<file path="src/rtl/pattern_encoder.sv">
// Transmit-side stream encoder: turns a 4-bit request mask into a sequence of
// code words, lowest bit first, each followed by GAP_CYCLES idle words.
module pattern_encoder #(
  parameter int unsigned GAP_CYCLES = 1,
  parameter logic [7:0]  CODE0      = 8'h0F,
  parameter logic [7:0]  CODE1      = 8'hF0,
  parameter logic [7:0]  CODE2      = 8'h3C,
  parameter logic [7:0]  CODE3      = 8'hC3
) (
  input  logic       clk_i,
  input  logic       rst_clk_i,
  input  logic [3:0] pattern_i,
  input  logic       valid_i,
  output logic       ready_o,
  output logic [7:0] stream_o,
  output logic       busy_o,
  output logic       done_o
);

  if (GAP_CYCLES == 0 || GAP_CYCLES > 15) begin : g_bad_gap_cycles
    $error("pattern_encoder: GAP_CYCLES must be in 1..15");
  end

  typedef enum logic [1:0] {S_IDLE, S_EMIT, S_GAP} state_t;

  localparam logic [3:0]      GAP_LOAD = 4'(GAP_CYCLES);
  localparam logic [3:0][7:0] CODES    = {CODE3, CODE2, CODE1, CODE0};

  state_t     state_reg, state_next;
  logic [3:0] pending_reg, pending_next;
  logic [3:0] gap_cnt_reg, gap_cnt_next;
  logic [7:0] stream_reg, stream_next;
  logic       ready_reg, ready_next;
  logic       busy_reg, busy_next;
  logic       done_reg, done_next;

  logic       accept;
  logic       gap_expire;
  logic [3:0] src_mask;
  logic [3:0] low_bit;
  logic [7:0] code_word;
  logic [7:0] code_term [4];

  assign accept     = valid_i && ready_reg;
  assign gap_expire = (state_reg == S_GAP) && (gap_cnt_reg == 4'd1);

  // The word for the next EMIT comes from the request itself when leaving
  // IDLE, otherwise from what is still pending.
  assign src_mask = (state_reg == S_IDLE) ? pattern_i : pending_reg;
  assign low_bit  = src_mask & (~src_mask + 4'd1);

  genvar gi;
  for (gi = 0; gi < 4; gi++) begin : g_code_sel
    assign code_term[gi] = CODES[gi] & {8{low_bit[gi]}};
  end

  assign code_word = code_term[0] | code_term[1] | code_term[2] | code_term[3];

  // State register (also holds every registered output).
  always_ff @(posedge clk_i) begin
    if (rst_clk_i) begin
      state_reg   <= S_IDLE;
      pending_reg <= 4'd0;
      gap_cnt_reg <= 4'd0;
      stream_reg  <= 8'h00;
      ready_reg   <= 1'b1;
      busy_reg    <= 1'b0;
      done_reg    <= 1'b0;
    end else begin
      state_reg   <= state_next;
      pending_reg <= pending_next;
      gap_cnt_reg <= gap_cnt_next;
      stream_reg  <= stream_next;
      ready_reg   <= ready_next;
      busy_reg    <= busy_next;
      done_reg    <= done_next;
    end
  end

  // Next-state logic.
  always_comb begin
    state_next = state_reg;
    case (state_reg)
      S_IDLE: if (accept && (pattern_i != 4'd0)) state_next = S_EMIT;
      S_EMIT: state_next = S_GAP;
      S_GAP:  if (gap_expire) state_next = (pending_reg != 4'd0) ? S_EMIT : S_IDLE;
      default: state_next = S_IDLE;
    endcase
  end

  // Output logic: outputs are registered, so they are computed from the
  // state being entered.
  always_comb begin
    pending_next = pending_reg;
    gap_cnt_next = gap_cnt_reg;
    stream_next  = 8'h00;

    if (state_next == S_EMIT) begin
      stream_next  = code_word;
      pending_next = src_mask & ~low_bit;
    end

    if (state_reg == S_EMIT) begin
      gap_cnt_next = GAP_LOAD;
    end else if (state_reg == S_GAP) begin
      gap_cnt_next = gap_cnt_reg - 4'd1;
    end

    done_next  = (accept && (pattern_i == 4'd0)) ||
                 (gap_expire && (pending_reg == 4'd0));
    ready_next = (state_next == S_IDLE);
    busy_next  = (state_next != S_IDLE);
  end

  assign stream_o = stream_reg;
  assign ready_o  = ready_reg;
  assign busy_o   = busy_reg;
  assign done_o   = done_reg;

endmodule

</file>
<file path="config.mk">
export PLATFORM = asap7
export DESIGN_NAME = pattern_encoder
export DESIGN_NICKNAME = d
export VERILOG_FILES = /design/src/rtl/pattern_encoder.sv
export SDC_FILE = /design/constraint.sdc
export NUM_CORES = 1
export LEC_CHECK = 0
export BUFFER_PORTS_ARGS = -buffer_cell BUFx2_ASAP7_75t_R
export CAP_MARGIN = 10
export CORE_ASPECT_RATIO = 1.5
export CORE_MARGIN = 1
export CORE_UTILIZATION = 35
export CORNER = BC
export DETAILED_ROUTE_END_ITERATION = 10
export PLACE_DENSITY = 0.54
export SKIP_CTS_REPAIR_TIMING = 1
export SLEW_MARGIN = 0
export SYNTH_ARGS = -nofsm -noshare
export SYNTH_HDL_FRONTEND = slang
export SYNTH_SLANG_ARGS = --single-unit
</file>
<file path="constraint.sdc">
# times in ps, capacitances in fF
create_clock -name clk_i -period 250 [get_ports clk_i]
set_clock_uncertainty 15 [all_clocks]
set_input_delay 25 -clock clk_i [delete_from_list [all_inputs] [get_ports clk_i]]
set_output_delay 25 -clock clk_i [all_outputs]
set_load 3 [all_outputs]
</file>
======== Word level (Yosys, flattened, before mapping) ========
Index checks and enable logic that the tools add are counted.
storage, ports and cells
  flip-flop bits (word level) ............. 21
  bits in latches ......................... 0
  bits in writable memories ............... 0
  bits in read-only memories .............. 0
  bits of input ports ..................... 7
  output and inout port bits .............. 11
  logic and storage cells ................. 45
  memories kept ........................... 0
cells by class
  add/subtract/negate cells ............... 2
  multiply operators ...................... 0
  divide/modulo/power cells ............... 0
  order comparisons ....................... 0
  eq/ne operators ......................... 4
  shift-type cells ........................ 0
  mux-type cells .......................... 7
  bitwise logic cells ..................... 8
  reductions and logical operators ........ 16
operators by type and width
  operator               number
  $and A4 B4 Y4          2
  $logic_not A4 Y1       2
  $not A4 Y4             2
  $or A4 B8 Y8           1
  $or A8 B6 Y8           1
  $or A8 B8 Y8           1
  $reduce_bool A4 Y1     2
  $pmux W2 S3            1
  $logic_and A1 B1 Y1    5
  $add A4 B1 Y4 const B  1
  $eq A2 B1 Y1 const B   2
  $eq A4 B1 Y1 const B   1
  $logic_not A2 Y1       2
  $mux W2                2
  $mux W4                1
  $reduce_bool A2 Y1     2
  $reduce_or A2 Y1       2
  $sub A4 B1 Y4 const B  1
  $mux W1                3
  $eq A2 B2 Y1 const B   1
  $logic_or A1 B1 Y1     1
  $not A1 Y1             1

======== Logic depth before layout (Yosys ltp) ========
Gate-level depths: netlist of the first run.
  depth after elaboration ................. 8
  depth in mapped cells ................... 5
  depth with buffers taken out ............ 4

======== Least setup slack after synthesis of the first run ========
No wires, ideal clock.
  path type ............................... reg-to-reg
  start point ............................. register gap_cnt_reg[0]
  end point ............................... register stream_reg[5], in the netlist stream_o[5]
  data arrival time ....................... 152.4 ps
  setup slack ............................. 67.3 ps
  stages on the path, launching flop included .. 5
  path buffers ............................ 0
  period minus slack after synthesis ...... 182.7 ps
  cell sequence ........................... DFFHQNx1 -> INVx1 -> AND5x2 -> AO21x2 -> AND5x2
between the ends
  cells in the longest elaborated chain, start to end .. 7
RTL lines
  element                     RTL line  RTL
  start: declaration          31        logic [3:0] gap_cnt_reg, gap_cnt_next;
  start signal: assignment    72        gap_cnt_reg <= gap_cnt_next;
  $eq A4 B1 Y1                45        assign gap_expire = (state_reg == S_GAP) && (gap_cnt_reg == 4'd1);
  $logic_and A1 B1 Y1         45
  $mux W2                     86        S_GAP: if (gap_expire) state_next = (pending_reg != 4'd0) ? S_EMIT : S_IDLE;
  $pmux W2 S3                 83        case (state_reg)
  $eq A2 B1 Y1                98        if (state_next == S_EMIT) begin
  $not A1 Y1 (no line)        --
  $reduce_or A2 Y1 (no line)  --
  end signal: assignment      73        stream_reg <= stream_next;
  end: declaration            32        logic [7:0] stream_reg, stream_next;
Every way passes these cells.
A chain may end at the register's enable or synchronous reset.

======== Worst setup path in the final report of the first run ========
  start point ............................. register state_reg[1]
  end point ............................... register stream_reg[5], in the netlist stream_o[5]
between the ends
  cells in the longest elaborated chain, start to end .. 8
RTL lines
  element                   RTL line  RTL
  start: declaration        29        state_t state_reg, state_next;
  start signal: assignment  70        state_reg <= state_next;
  $logic_not A2 Y1          49, 83
  $mux W4                   49        assign src_mask = (state_reg == S_IDLE) ? pattern_i : pending_reg;
  $not A4 Y4                50        assign low_bit = src_mask & (~src_mask + 4'd1);
  $add A4 B1 Y4             50
  $and A4 B4 Y4             50
  $or A4 B8 Y8              57        assign code_word = code_term[0] | code_term[1] | code_term[2] | code_term[3];
  $or A8 B6 Y8              57
  $or A8 B8 Y8              57
Parallel ways exist; a longest one is shown, timed or not.

==> results of run 1 <==
==> cells by family after synthesis <==
family                 Yosys count  share of synthesized area
AO/OA/AOI/OAI                   26                     0.2238
XOR/XNOR                         2                    0.02355
buffers and inverters           25                     0.1039
flip-flops                      16                     0.3426
AND/OR/NAND/NOR                 41                     0.3062
==> cell usage in the layout, fill, tap and decap left out, drive strengths merged <==
master / netlist / routed
AO21: 7 / 7
XNOR2: 1 / 1
INV: 18 / 18
AOI211: 2 / 2
AND5: 3 / 3
DFFHQN: 16 / 16
XOR2: 1 / 1
AOI21: 3 / 3
AND4: 3 / 3
BUF: 7 / 23
OA21: 4 / 4
OR4: 2 / 2
AND3: 7 / 7
OAI21: 2 / 2
AOI22: 1 / 1
NAND2: 8 / 8
AO32: 1 / 1
OR3: 5 / 5
AO31: 1 / 1
AND2: 5 / 5
OA211: 5 / 5
NOR2: 3 / 3
OR2: 5 / 5
==> metrics by stage <==
step             util  worst slack [ps]  power (mW)  cell area (um^2)  cells
2_1_floorplan       -             67.29      0.1977             13.62    110
3_3_place_gp   0.4349             53.81      0.2094             15.92    175
3_5_place_dp   0.4349             52.07      0.2096             15.92    175
4_1_cts        0.4440             53.63      0.2659             16.26    179
5_1_grt        0.4460             49.06      0.2719             16.33    180
6_report       0.4460             53.50      0.2645             16.33    180
==> cell type report <==
class / count / area [um^2] / area share
Inverter: 18 / 0.8165 / 0.05000
Sequential cell: 16 / 4.666 / 0.2857
Multi-Input combinational cell: 69 / 7.538 / 0.4616
Timing Repair Buffer: 19 / 1.400 / 0.08571
Clock buffer: 4 / 0.3353 / 0.02054
Tap cell: 54 / 1.575 / 0.09643
==> worst max-delay path by stage <==
stage                              start  slack [ps]          end
after floorplan           gap_cnt_reg[0]          67  stream_o[5]
after global placement      state_reg[1]          54  stream_o[5]
after detailed placement    state_reg[1]          52  stream_o[5]
after CTS                   state_reg[1]          54  stream_o[5]
after global routing        state_reg[1]          49  stream_o[5]
final                       state_reg[1]          54  stream_o[5]
==> worst register-to-register path, stage delays in order, from the launching register on <==
cell,delay (ps)
DFFHQNx1,62
INVx3,22
AND5x2,36
AO21x2,27
AND5x2,29
==> power by group <==
| group | leakage [nW] | total [mW] | switching (mW) | internal [mW] |
|---|---|---|---|---|
| logic | 6.94 | 0.0865 | 0.0450 | 0.0415 |
| clock network | 0.217 | 0.0585 | 0.0326 | 0.0259 |
| registers | 2.59 | 0.119 | 0.00942 | 0.110 |
| total | 9.75 | 0.264 | 0.0871 | 0.177 |
==> cells in the mapped netlist, drive strengths merged (4+ instances only) <==
library cell / n / area share
OA211: 5 / 0.043
OR2: 5 / 0.032
BUF: 7 / 0.044
DFFHQN: 16 / 0.34
INV: 18 / 0.060
NAND2: 8 / 0.051
OR3: 5 / 0.032
AND2: 5 / 0.036
OA21: 4 / 0.030
AO21: 7 / 0.046
AND3: 7 / 0.045
==> metal layers <==
metal | track usage | share of wire | up-vias
M2 | 0.08329 | 0.35 | 487
M3 | 0.1014 | 0.56 | 32
M5 | 0.01630 | 0.025 | 0
M6 | 0 | 0 | 0
M1 | - | - | 404
M4 | 0.01652 | 0.059 | 9
M7 | 0 | 0 | -
==> results by group, run 1 <==
Status
  – Status: finished clean

Detailed routing
  – Post-route ant nets: 0
  – Vias: ~930
  – Avg WL per Cell: between 1 and 1.5 um
  – DR WL M4: 14 um
  – WL final: 238 um
  – Routed M3 length: 133 um
  – Drt via density: 5.178
  – Initial DRC count: 40
  – TritonRoute pass-1 iters: 2
  – Residual DRC count: 0
  – M2 wire length: roughly 83 um

Logic synthesis
  – Synth Flop Type: DFFHQNx1
  – Synth Instances: 110
  – Synthesized net count: 117
  – Cell Area, Synth: 13.62 um^2
  – Seq cells post-synth: 16
  – Asr flop ratio synth: 0
  – Post-Syn Area per Cell: 0.1238 um^2
  – Synth warnings: 1
  – Register area share after synthesis: 0.3426
  – Netlist cell types: 30

Global routing
  – First-pass GRT wire length: 394 um
  – Largest net degree at the start of global routing: 11
  – Overflow after GRT: 0
  – Vias in the first global route: approximately 940
  – Tot GR Track Use: 0.04523

Timing
  – Worst hold slack: 2.756 ps
  – Final worst path period need: just under 200 ps
  – Fmax achieved: 5089 MHz
  – Final hold violation count: 0
  – Period utilisation layout: 0.7860
  – Worst-margin pin slew: 60.32 ps
  – Final setup TNS: 0 ps
  – Final setup fails: 0
  – RSZ-0062 raised after global routing: false
  – Relative slew margins: 0.8115
  – Max Slew Vio Count: 0

Worst hold path
  – Hold Crit Start: rst_clk_i
  – Hold EP: busy_o
  – HP Class: input pin to flip-flop
  – Hold Path Depth: 3

Worst setup path
  – Critical R2R Capture: stream_o[5]
  – Register-to-register path setup slack: about 54 ps
  – CP cell instances: INVx3 -> AND5x2 -> AO21x2 -> AND5x2
  – Setup crit end kind: flip-flop
  – WP data required: 261 ps
  – Reg-to-reg startpoint: state_reg[1]
  – CP delay by family, top: simple AND/OR/NAND/NOR gates
  – Instance count on the critical path: 4
  – Worst path most repeated cell: AND5x2
  – CP max stage delay: between 60 and 70 ps
  – Crit path launch type: flip-flop
  – Worst reg-to-reg path cell count: 4
  – Crit path kind: flip-flop to flip-flop
  – Data arrival time of the worst path: 207 ps
  – Crit-path max FO: 8
  – Worst path slowest cell: DFFHQNx1
  – CP Buf/Inv Count: 1

Clocking
  – Worst-Skew Late Latency: 32 ps
  – Cts bufs inserted: 3
  – CTS max path bufs: 2
  – Clk slew on worst S/H paths: 22 ps
  – TritonCTS clock tree: built
  – Root buffer cell: BUFx2
  – CTS sink count: 16
  – # H-tree levels: 1

Floorplan
  – Core area: 36.61 um^2
  – Row Count: 27
  – Top Ports: 18
  – Die ar.: 68.35 um^2
  – Starting Density: 0.3720
  – Chip height: between 9 and 10 um
  – Die X: roughly 7.1 um

Flow run
  – Max-cap violations: 0

Placement
  – DP HPWL: 189.6 um
  – Final GP Congestion: 0.4966
  – IO Port Bufs: 17

Layout
  – Number of antenna diodes: 0
  – Ratio of cells with drive above 1 in the final layout: 0.3968
  – Area Growth Syn to Fin: 19.91%
  – Fill cell total of the finished layout: 213
  – Final net count: 134

Pwr
  – Max rail drop VDD: 4298 uV
  – LEAKAGE: between 9 and 10 nW
  – Power density cells: 16200 mW/mm^2
Power figures use the tool's default switching activity.
==> run 2: changes to the inputs <==
--- a/config.mk
+++ b/config.mk
@@ -12,7 +12,7 @@
 export CORE_UTILIZATION = 35
 export CORNER = BC
 export DETAILED_ROUTE_END_ITERATION = 10
-export PLACE_DENSITY = 0.54
+export PLACE_DENSITY = 0.56
 export SKIP_CTS_REPAIR_TIMING = 1
 export SLEW_MARGIN = 0
 export SYNTH_ARGS = -nofsm -noshare
==> constraint.sdc (replaced) <==
# times in ps, capacitances in fF
create_clock -name clk_i -period 180 [get_ports clk_i]
set_clock_uncertainty 15 [all_clocks]
set_input_delay 18 -clock clk_i [delete_from_list [all_inputs] [get_ports clk_i]]
set_output_delay 18 -clock clk_i [all_outputs]
set_load 3 [all_outputs]
==> results by group, run 2 (same netlist as run 1, synthesis figures left out) <==
Status
  – Status: finished clean

Worst hold path
  – Hold EP: pending_reg[1]
  – Hold Path Depth: 4 (+1)
  – HP Class: input pin to flip-flop
  – Hold Crit Start: pattern_i[0]

Floorplan
  – Row Count: 27 (unchanged)
  – Die ar.: 68.35 um^2 (unchanged)
  – Top Ports: 18 (unchanged)
  – Core area: 36.61 um^2 (unchanged)
  – Starting Density: 0.3720 (unchanged)
  – Chip height: 9.638 um (unchanged)
  – Die X: 7.092 um (unchanged)

Timing
  – Fmax achieved: 5588 MHz (+9.8%)
  – RSZ-0062 raised after global routing: true
  – Setup ws final: 1.051 ps (-52.45 ps)
  – Worst hold slack: 8.175 ps (+5.420 ps)
  – Final worst path period need: 178.9 ps (-17.55 ps)
  – Final setup TNS: 0 ps (unchanged)
  – Final hold violation count: 0 (unchanged)
  – Max Slew Vio Count: 0 (unchanged)
  – Worst-margin pin slew: 49.50 ps (-10.82 ps)
  – Period utilisation layout: 0.9942 (+0.2082)
  – Relative slew margins: 0.8453 (+0.03380)
  – Final setup fails: 0 (unchanged)

Placement
  – DP HPWL: 212.2 um (+12%)
  – Placed instance count: 188 (+7.4%)
  – Area of placed instances: 17.13 um^2 (+7.6%)
  – Dpl ws: -1.639 ps (-53.71 ps)
  – IO Port Bufs: 17 (unchanged)
  – Final GP Congestion: 0.4929 (-0.75%)

Clocking
  – Worst-Skew Late Latency: 33 ps (about the same)
  – Cts bufs inserted: 3 (unchanged)
  – Clk slew on worst S/H paths: 22 ps (about the same)
  – Root buffer cell: BUFx2
  – CTS sink count: 16 (unchanged)
  – CTS max path bufs: 2 (unchanged)
  – TritonCTS clock tree: built
  – # H-tree levels: 1 (unchanged)

Layout
  – Commonest non-fill, non-tap cell in the layout: BUFx2
  – Final Core Density: 0.4986 (+0.05257)
  – Fill cell total of the finished layout: 199 (-6.6%)
  – Final net count: 155 (+16%)
  – Number of antenna diodes: 0 (unchanged)
  – Commonest cells after routing, fill and taps aside: BUFx2, INVx1, DFFHQNx1, BUFx3, NAND2x1
  – Cell area after layout: 18.25 um^2 (+12%)
  – Non-Filler Instances: 201 (+12%)
  – Area Growth Syn to Fin: 34.04%
  – Ratio of cells with drive above 1 in the final layout: 0.4898 (+0.09297)

Pwr
  – Power density cells: 21320 mW/mm^2 (+32%)
  – Max rail drop VDD: 5744 uV (+34%)
  – Switching share of power: 0.3249 (-0.004441)
  – Int Pwr: 262.7 uW (+48%)
  – Pwr Total: 389.1 uW (+47%)
  – Clk pwr share: 0.190 (-0.031)
  – Comb power frac: 0.395 (+0.068)
  – LEAKAGE: 11.88 nW (+22%)
  – Part of the power in registers: 0.415 (-0.037)
  – P_sw: 126.4 uW (+45%)

Worst setup path
  – Worst reg-to-reg path cell count: 6 (+2)
  – Worst path slowest cell: DFFHQNx1
  – CP max stage delay: 48 ps (-14 ps)
  – Critical R2R Capture: pending_reg[3]
  – CP cell instances: BUFx3 -> INVx3 -> AND5x2 -> AO21x2 -> BUFx6f -> AO31x2
  – CP delay by family, top: flip-flops
  – WP data required: 193 ps (-68 ps)
  – Crit path kind: flip-flop to flip-flop
  – Setup crit end kind: flip-flop
  – Reg-to-reg startpoint: state_reg[1]
  – Crit-path max FO: 6 (-2)
  – CP Buf/Inv Count: 3 (+2)
  – Register-to-register path setup slack: 1 ps (-52 ps)
  – Crit path launch type: flip-flop
  – Data arrival time of the worst path: 192 ps (-15 ps)

Global routing
  – Largest net degree at the start of global routing: 11 (unchanged)
  – First-pass GRT wire length: 426 um (+8.1%)
  – Tot GR Track Use: 0.04974 (+0.004512)
  – Vias in the first global route: 998 (+6.4%)
  – Overflow after GRT: 0 (unchanged)

Detailed routing
  – Residual DRC count: 0 (unchanged)
  – Post-route ant nets: 0 (unchanged)
  – Drt via density: 5.279 (+1.9%)
  – Avg WL per Cell: 1.313 um (-0.66%)
  – TritonRoute pass-1 iters: 2 (unchanged)
  – WL final: 264 um (+11%)
  – Vias: 1061 (+14%)
  – Initial DRC count: 41 (+2.5%)

Flow run
  – Max-cap violations: 0 (unchanged)
==> run 2: changes by cell type in the layout (fill, tap and decap cells not counted) <==
cell	change
BUFx3	+14
BUFx2	+5
BUFx6f	+3
BUFx4f	-1
DFFHQNx1	-1
DFFHQNx2	+1
==> run 2: worst max-delay path by stage <==
stage | startpoint | depth (start not counted) | to
finish | state_reg[1] | 6 | pending_reg[3]
floorplan | state_reg[1] | 5 | stream_o[5]
global route | state_reg[1] | 6 | pending_reg[3]
detailed placement | state_reg[1] | 5 | stream_o[5]
CTS | state_reg[1] | 5 | stream_o[5]
global placement | state_reg[1] | 5 | stream_o[5]
==> run 2: final cells by class <==
type	instances	area (um^2)	area share
clock buffer	4	0.2916	0.01597
tap	54	1.575	0.08626
timing repair buffer	40	3.353	0.1837
multi-input combinational	69	7.538	0.4129
inverter	18	0.8165	0.04473
sequential	16	4.680	0.2564
==> run 2: tightest hold or removal path, cell delays in order <==
cell and delay (ps):
BUFx2 15, NAND2x1 14, OR3x1 15, OAI21x1 7
==> run 2: metal layers <==
layer	GRT usage	wire length [um]	vias to the layer above	share of wire
M1	-	-	446	-
M2	0.08448	84	555	0.32
M3	0.1149	152	42	0.58
M4	0.01346	13	18	0.049
M5	0.02633	13	0	0.049
M6	0	0	0	0
M7	0	0	-	0
==> run 2: power groups by stage <==
stage	clock network, mW	logic [mW]	registers [mW]
5_1_grt	0.0779	0.159	0.162
3_5_place_dp	0	0.142	0.167
3_3_place_gp	0	0.142	0.167
2_1_floorplan	0	0.107	0.168
4_1_cts	0.0748	0.143	0.162
6_report	0.0740	0.154	0.161
==> run 3: changes to the inputs <==
--- a/config.mk
+++ b/config.mk
@@ -5,6 +5,7 @@
 export SDC_FILE = /design/constraint.sdc
 export NUM_CORES = 1
 export LEC_CHECK = 0
+export ABC_AREA = 1
 export BUFFER_PORTS_ARGS = -buffer_cell BUFx2_ASAP7_75t_R
 export CAP_MARGIN = 10
 export CORE_ASPECT_RATIO = 1.5
@@ -12,7 +13,7 @@
 export CORE_UTILIZATION = 35
 export CORNER = BC
 export DETAILED_ROUTE_END_ITERATION = 10
-export PLACE_DENSITY = 0.56
+export PLACE_DENSITY = 0.55
 export SKIP_CTS_REPAIR_TIMING = 1
 export SLEW_MARGIN = 0
 export SYNTH_ARGS = -nofsm -noshare
==> results by group, run 3 <==
Status
  – Status: finished clean

Detailed routing
  – TritonRoute pass-1 iters: 3 (+1)
  – Vias: 959 (-9.6%)
  – Drt via density: 4.545 (-14%)
  – Initial DRC count: 5 (-88%)
  – WL final: 241 um (-8.7%)
  – Post-route ant nets: 0 (unchanged)
  – Avg WL per Cell: 1.142 um (-13%)
  – Residual DRC count: 0 (unchanged)

Timing
  – Setup ws final: 5.512 ps (+4.461 ps)
  – Period utilisation layout: 0.9694 (-0.02478)
  – Fmax achieved: 5731 MHz (+2.6%)
  – Final worst path period need: 174.5 ps (-4.461 ps)
  – Max Slew Vio Count: 0 (unchanged)
  – RSZ-0062 raised after global routing: false
  – Relative slew margins: 0.8741 (+0.02883)
  – Worst-margin pin slew: 40.27 ps (-9.226 ps)
  – Final setup fails: 0 (unchanged)
  – Final hold violation count: 0 (unchanged)
  – Final setup TNS: 0 ps (unchanged)

Global routing
  – Overflow after GRT: 0 (unchanged)
  – Vias in the first global route: 1008 (+1.0%)
  – Tot GR Track Use: 0.04497 (-0.004772)
  – Largest net degree at the start of global routing: 10 (-1)
  – First-pass GRT wire length: 410 um (-3.8%)

Layout
  – Final net count: 161 (+3.9%)
  – Ratio of cells with drive above 1 in the final layout: 0.3856 (-0.1042)
  – Cell area after layout: 18.60 um^2 (+1.9%)
  – Area Growth Syn to Fin: 26.09%
  – Commonest cells after routing, fill and taps aside: BUFx2, INVx1, NOR2x1, DFFHQNx1, AOI21x1
  – Non-Filler Instances: 211 (+5.0%)
  – Fill cell total of the finished layout: 216 (+8.5%)
  – Commonest non-fill, non-tap cell in the layout: BUFx2
  – Number of antenna diodes: 0 (unchanged)

Worst setup path
  – WP data required: 189 ps (-4 ps)
  – Setup crit end kind: flip-flop
  – Worst Setup EP: pending_reg[2]
  – Crit-path max FO: 5 (-1)
  – Crit path kind: flip-flop to flip-flop
  – CP max stage delay: 54 ps (+7 ps)
  – CP cell instances: INVx2 -> NOR2x2 -> NAND2x1 -> OAI21x1 -> BUFx3 -> NAND2x1 -> AOI21x1
  – Worst path slowest cell: DFFHQNx1
  – CP Buf/Inv Count: 2 (-1)
  – CP delay by family, top: flip-flops
  – Data arrival time of the worst path: 183 ps (-8 ps)
  – Register-to-register path setup slack: 6 ps (+4 ps)
  – Worst path most repeated cell: NAND2x1
  – Reg-to-reg startpoint: state_reg[0]
  – Instance count on the critical path: 7 (+1)
  – Critical R2R Capture: pending_reg[2]
  – Worst reg-to-reg path cell count: 7 (+1)
  – Crit. Startpoint: state_reg[0]
  – Crit path launch type: flip-flop

Pwr
  – Part of the power in registers: 0.401 (-0.014)
  – Switching share of power: 0.3729 (+0.04803)
  – Int Pwr: 255.5 uW (-2.7%)
  – Power density cells: 21900 mW/mm^2 (+2.7%)
  – LEAKAGE: 11.15 nW (-6.1%)
  – Max rail drop VDD: 6977 uV (+21%)
  – Clk pwr share: 0.203 (+0.013)
  – Comb power frac: 0.396 (about the same)
  – P_sw: 151.9 uW (+20%)
  – Pwr Total: 407.5 uW (+4.7%)

Placement
  – IO Port Bufs: 17 (unchanged)
  – DP HPWL: 209.3 um (-1.4%)
  – Area of placed instances: 17.96 um^2 (+4.9%)
  – Final GP Congestion: 0.5020 (+1.8%)
  – Placed instance count: 203 (+8.0%)
  – Dpl ws: -1.318 ps (+0.3206 ps)

Clocking
  – Cts bufs inserted: 3 (unchanged)
  – Root buffer cell: BUFx2
  – CTS max path bufs: 2 (unchanged)
  – Clk slew on worst S/H paths: 23 ps (about the same)
  – TritonCTS clock tree: built
  – Worst-Skew Late Latency: 33 ps (about the same)
  – CTS sink count: 16 (unchanged)
  – # H-tree levels: 1 (unchanged)

Logic synthesis
  – Count leader, synth: INVx1
  – Netlist cell types: 21 (-30%)
  – Seq cells post-synth: 16 (unchanged)
  – Synth Flop Type: DFFHQNx1
  – Post-Syn Area per Cell: 0.1180 um^2 (-4.7%)
  – Post-synth top area share: 0.3162 (-0.02641)
  – Synth Instances: 125 (+14%)
  – Synthesized net count: 132 (+13%)
  – Asr flop ratio synth: 0 (unchanged)
  – Register area share after synthesis: 0.3162 (-0.02641)
  – Synth warnings: 1 (unchanged)
  – Commonest cells post-synth: INVx1, NOR2x1, DFFHQNx1
  – Synth area leaders: DFFHQNx1, NOR2x1, AOI21x1
  – Cell Area, Synth: 14.76 um^2 (+8.3%)
  – Post-synth top area cell: DFFHQNx1

Floorplan
  – Die X: 7.301 um (+2.9%)
  – Starting Density: 0.3598 (-0.01222)
  – Row Count: 29 (+7.4%)
  – Chip height: 9.952 um (+3.3%)
  – Die ar.: 72.66 um^2 (+6.3%)
  – Top Ports: 18 (unchanged)
  – Core area: 41.01 um^2 (+12%)

Worst hold path
  – HP Class: input pin to flip-flop

Flow run
  – Max-cap violations: 0 (unchanged)
run 3: changes by cell type after synthesis, moves of 4 or more:
cell / delta
AO21x1: -5
OR3x1: -5
OR2x2: -5
NOR2x1: +14
INVx2: +4
OA211x2: -5
NOR2x2: +4
NAND3x1: +6
AOI21x1: +9
INVx1: +6
run 3: worst min-delay path, cell delays in order:
cell and delay [ps]:
BUFx2 10, BUFx2 14, NOR2x1 12, INVx1 8
AOI21x1 6
run 3: layout make-up:
type	count	area, um^2	area share
inverters	28	1.327	0.07132
flip-flops and latches	16	4.680	0.2516
clock buffers	4	0.3353	0.01803
multi-input cells	74	8.092	0.4350
repair buffers	31	2.479	0.1332
well taps	58	1.691	0.09091
run 3: metrics by stage:
stage                     hold slack [ps]  utilization
final                               5.705       0.4536
after global routing                6.831       0.4536
after CTS                          -17.42       0.4461
after detailed placement            20.72       0.4380
after global placement              20.15       0.4380
after floorplan                     16.54            -
run 3: cell families after synthesis:
logic type | share of synthesized area
DFF | 0.3162
xor gates and xnor gates | 0.01087
buffers and inverters | 0.1354
and+or+nand+nor | 0.3587
AOI/OAI and AO/OA | 0.1789
run 3: worst min-delay path by stage:
stage / startpoint / endpoint / cells after the start
4_1_cts: rst_clk_i / pending_reg[1] / 2
3_3_place_gp: rst_clk_i / pending_reg[1] / 2
3_5_place_dp: rst_clk_i / pending_reg[1] / 2
5_1_grt: valid_i / done_o / 4
6_report: rst_clk_i / gap_cnt_reg[3] / 5
2_1_floorplan: pattern_i[1] / pending_reg[1] / 3
run 3: power by group through the flow:
stage          clock network (mW)  logic [mW]  registers, mW
2_1_floorplan                   0       0.129          0.169
3_3_place_gp                    0       0.159          0.169
3_5_place_dp                    0       0.159          0.169
4_1_cts                    0.0842       0.160          0.164
5_1_grt                    0.0867       0.169          0.164
6_report                   0.0826       0.162          0.163
run 3: metal layers:
metal,GRT usage,wire [um],part of all wire
M2,0.07944,77,0.32
M3,0.1039,136,0.56
M4,0.01491,18,0.075
M5,0.01658,8,0.033
M6,0,0,0
M7,0,0,0
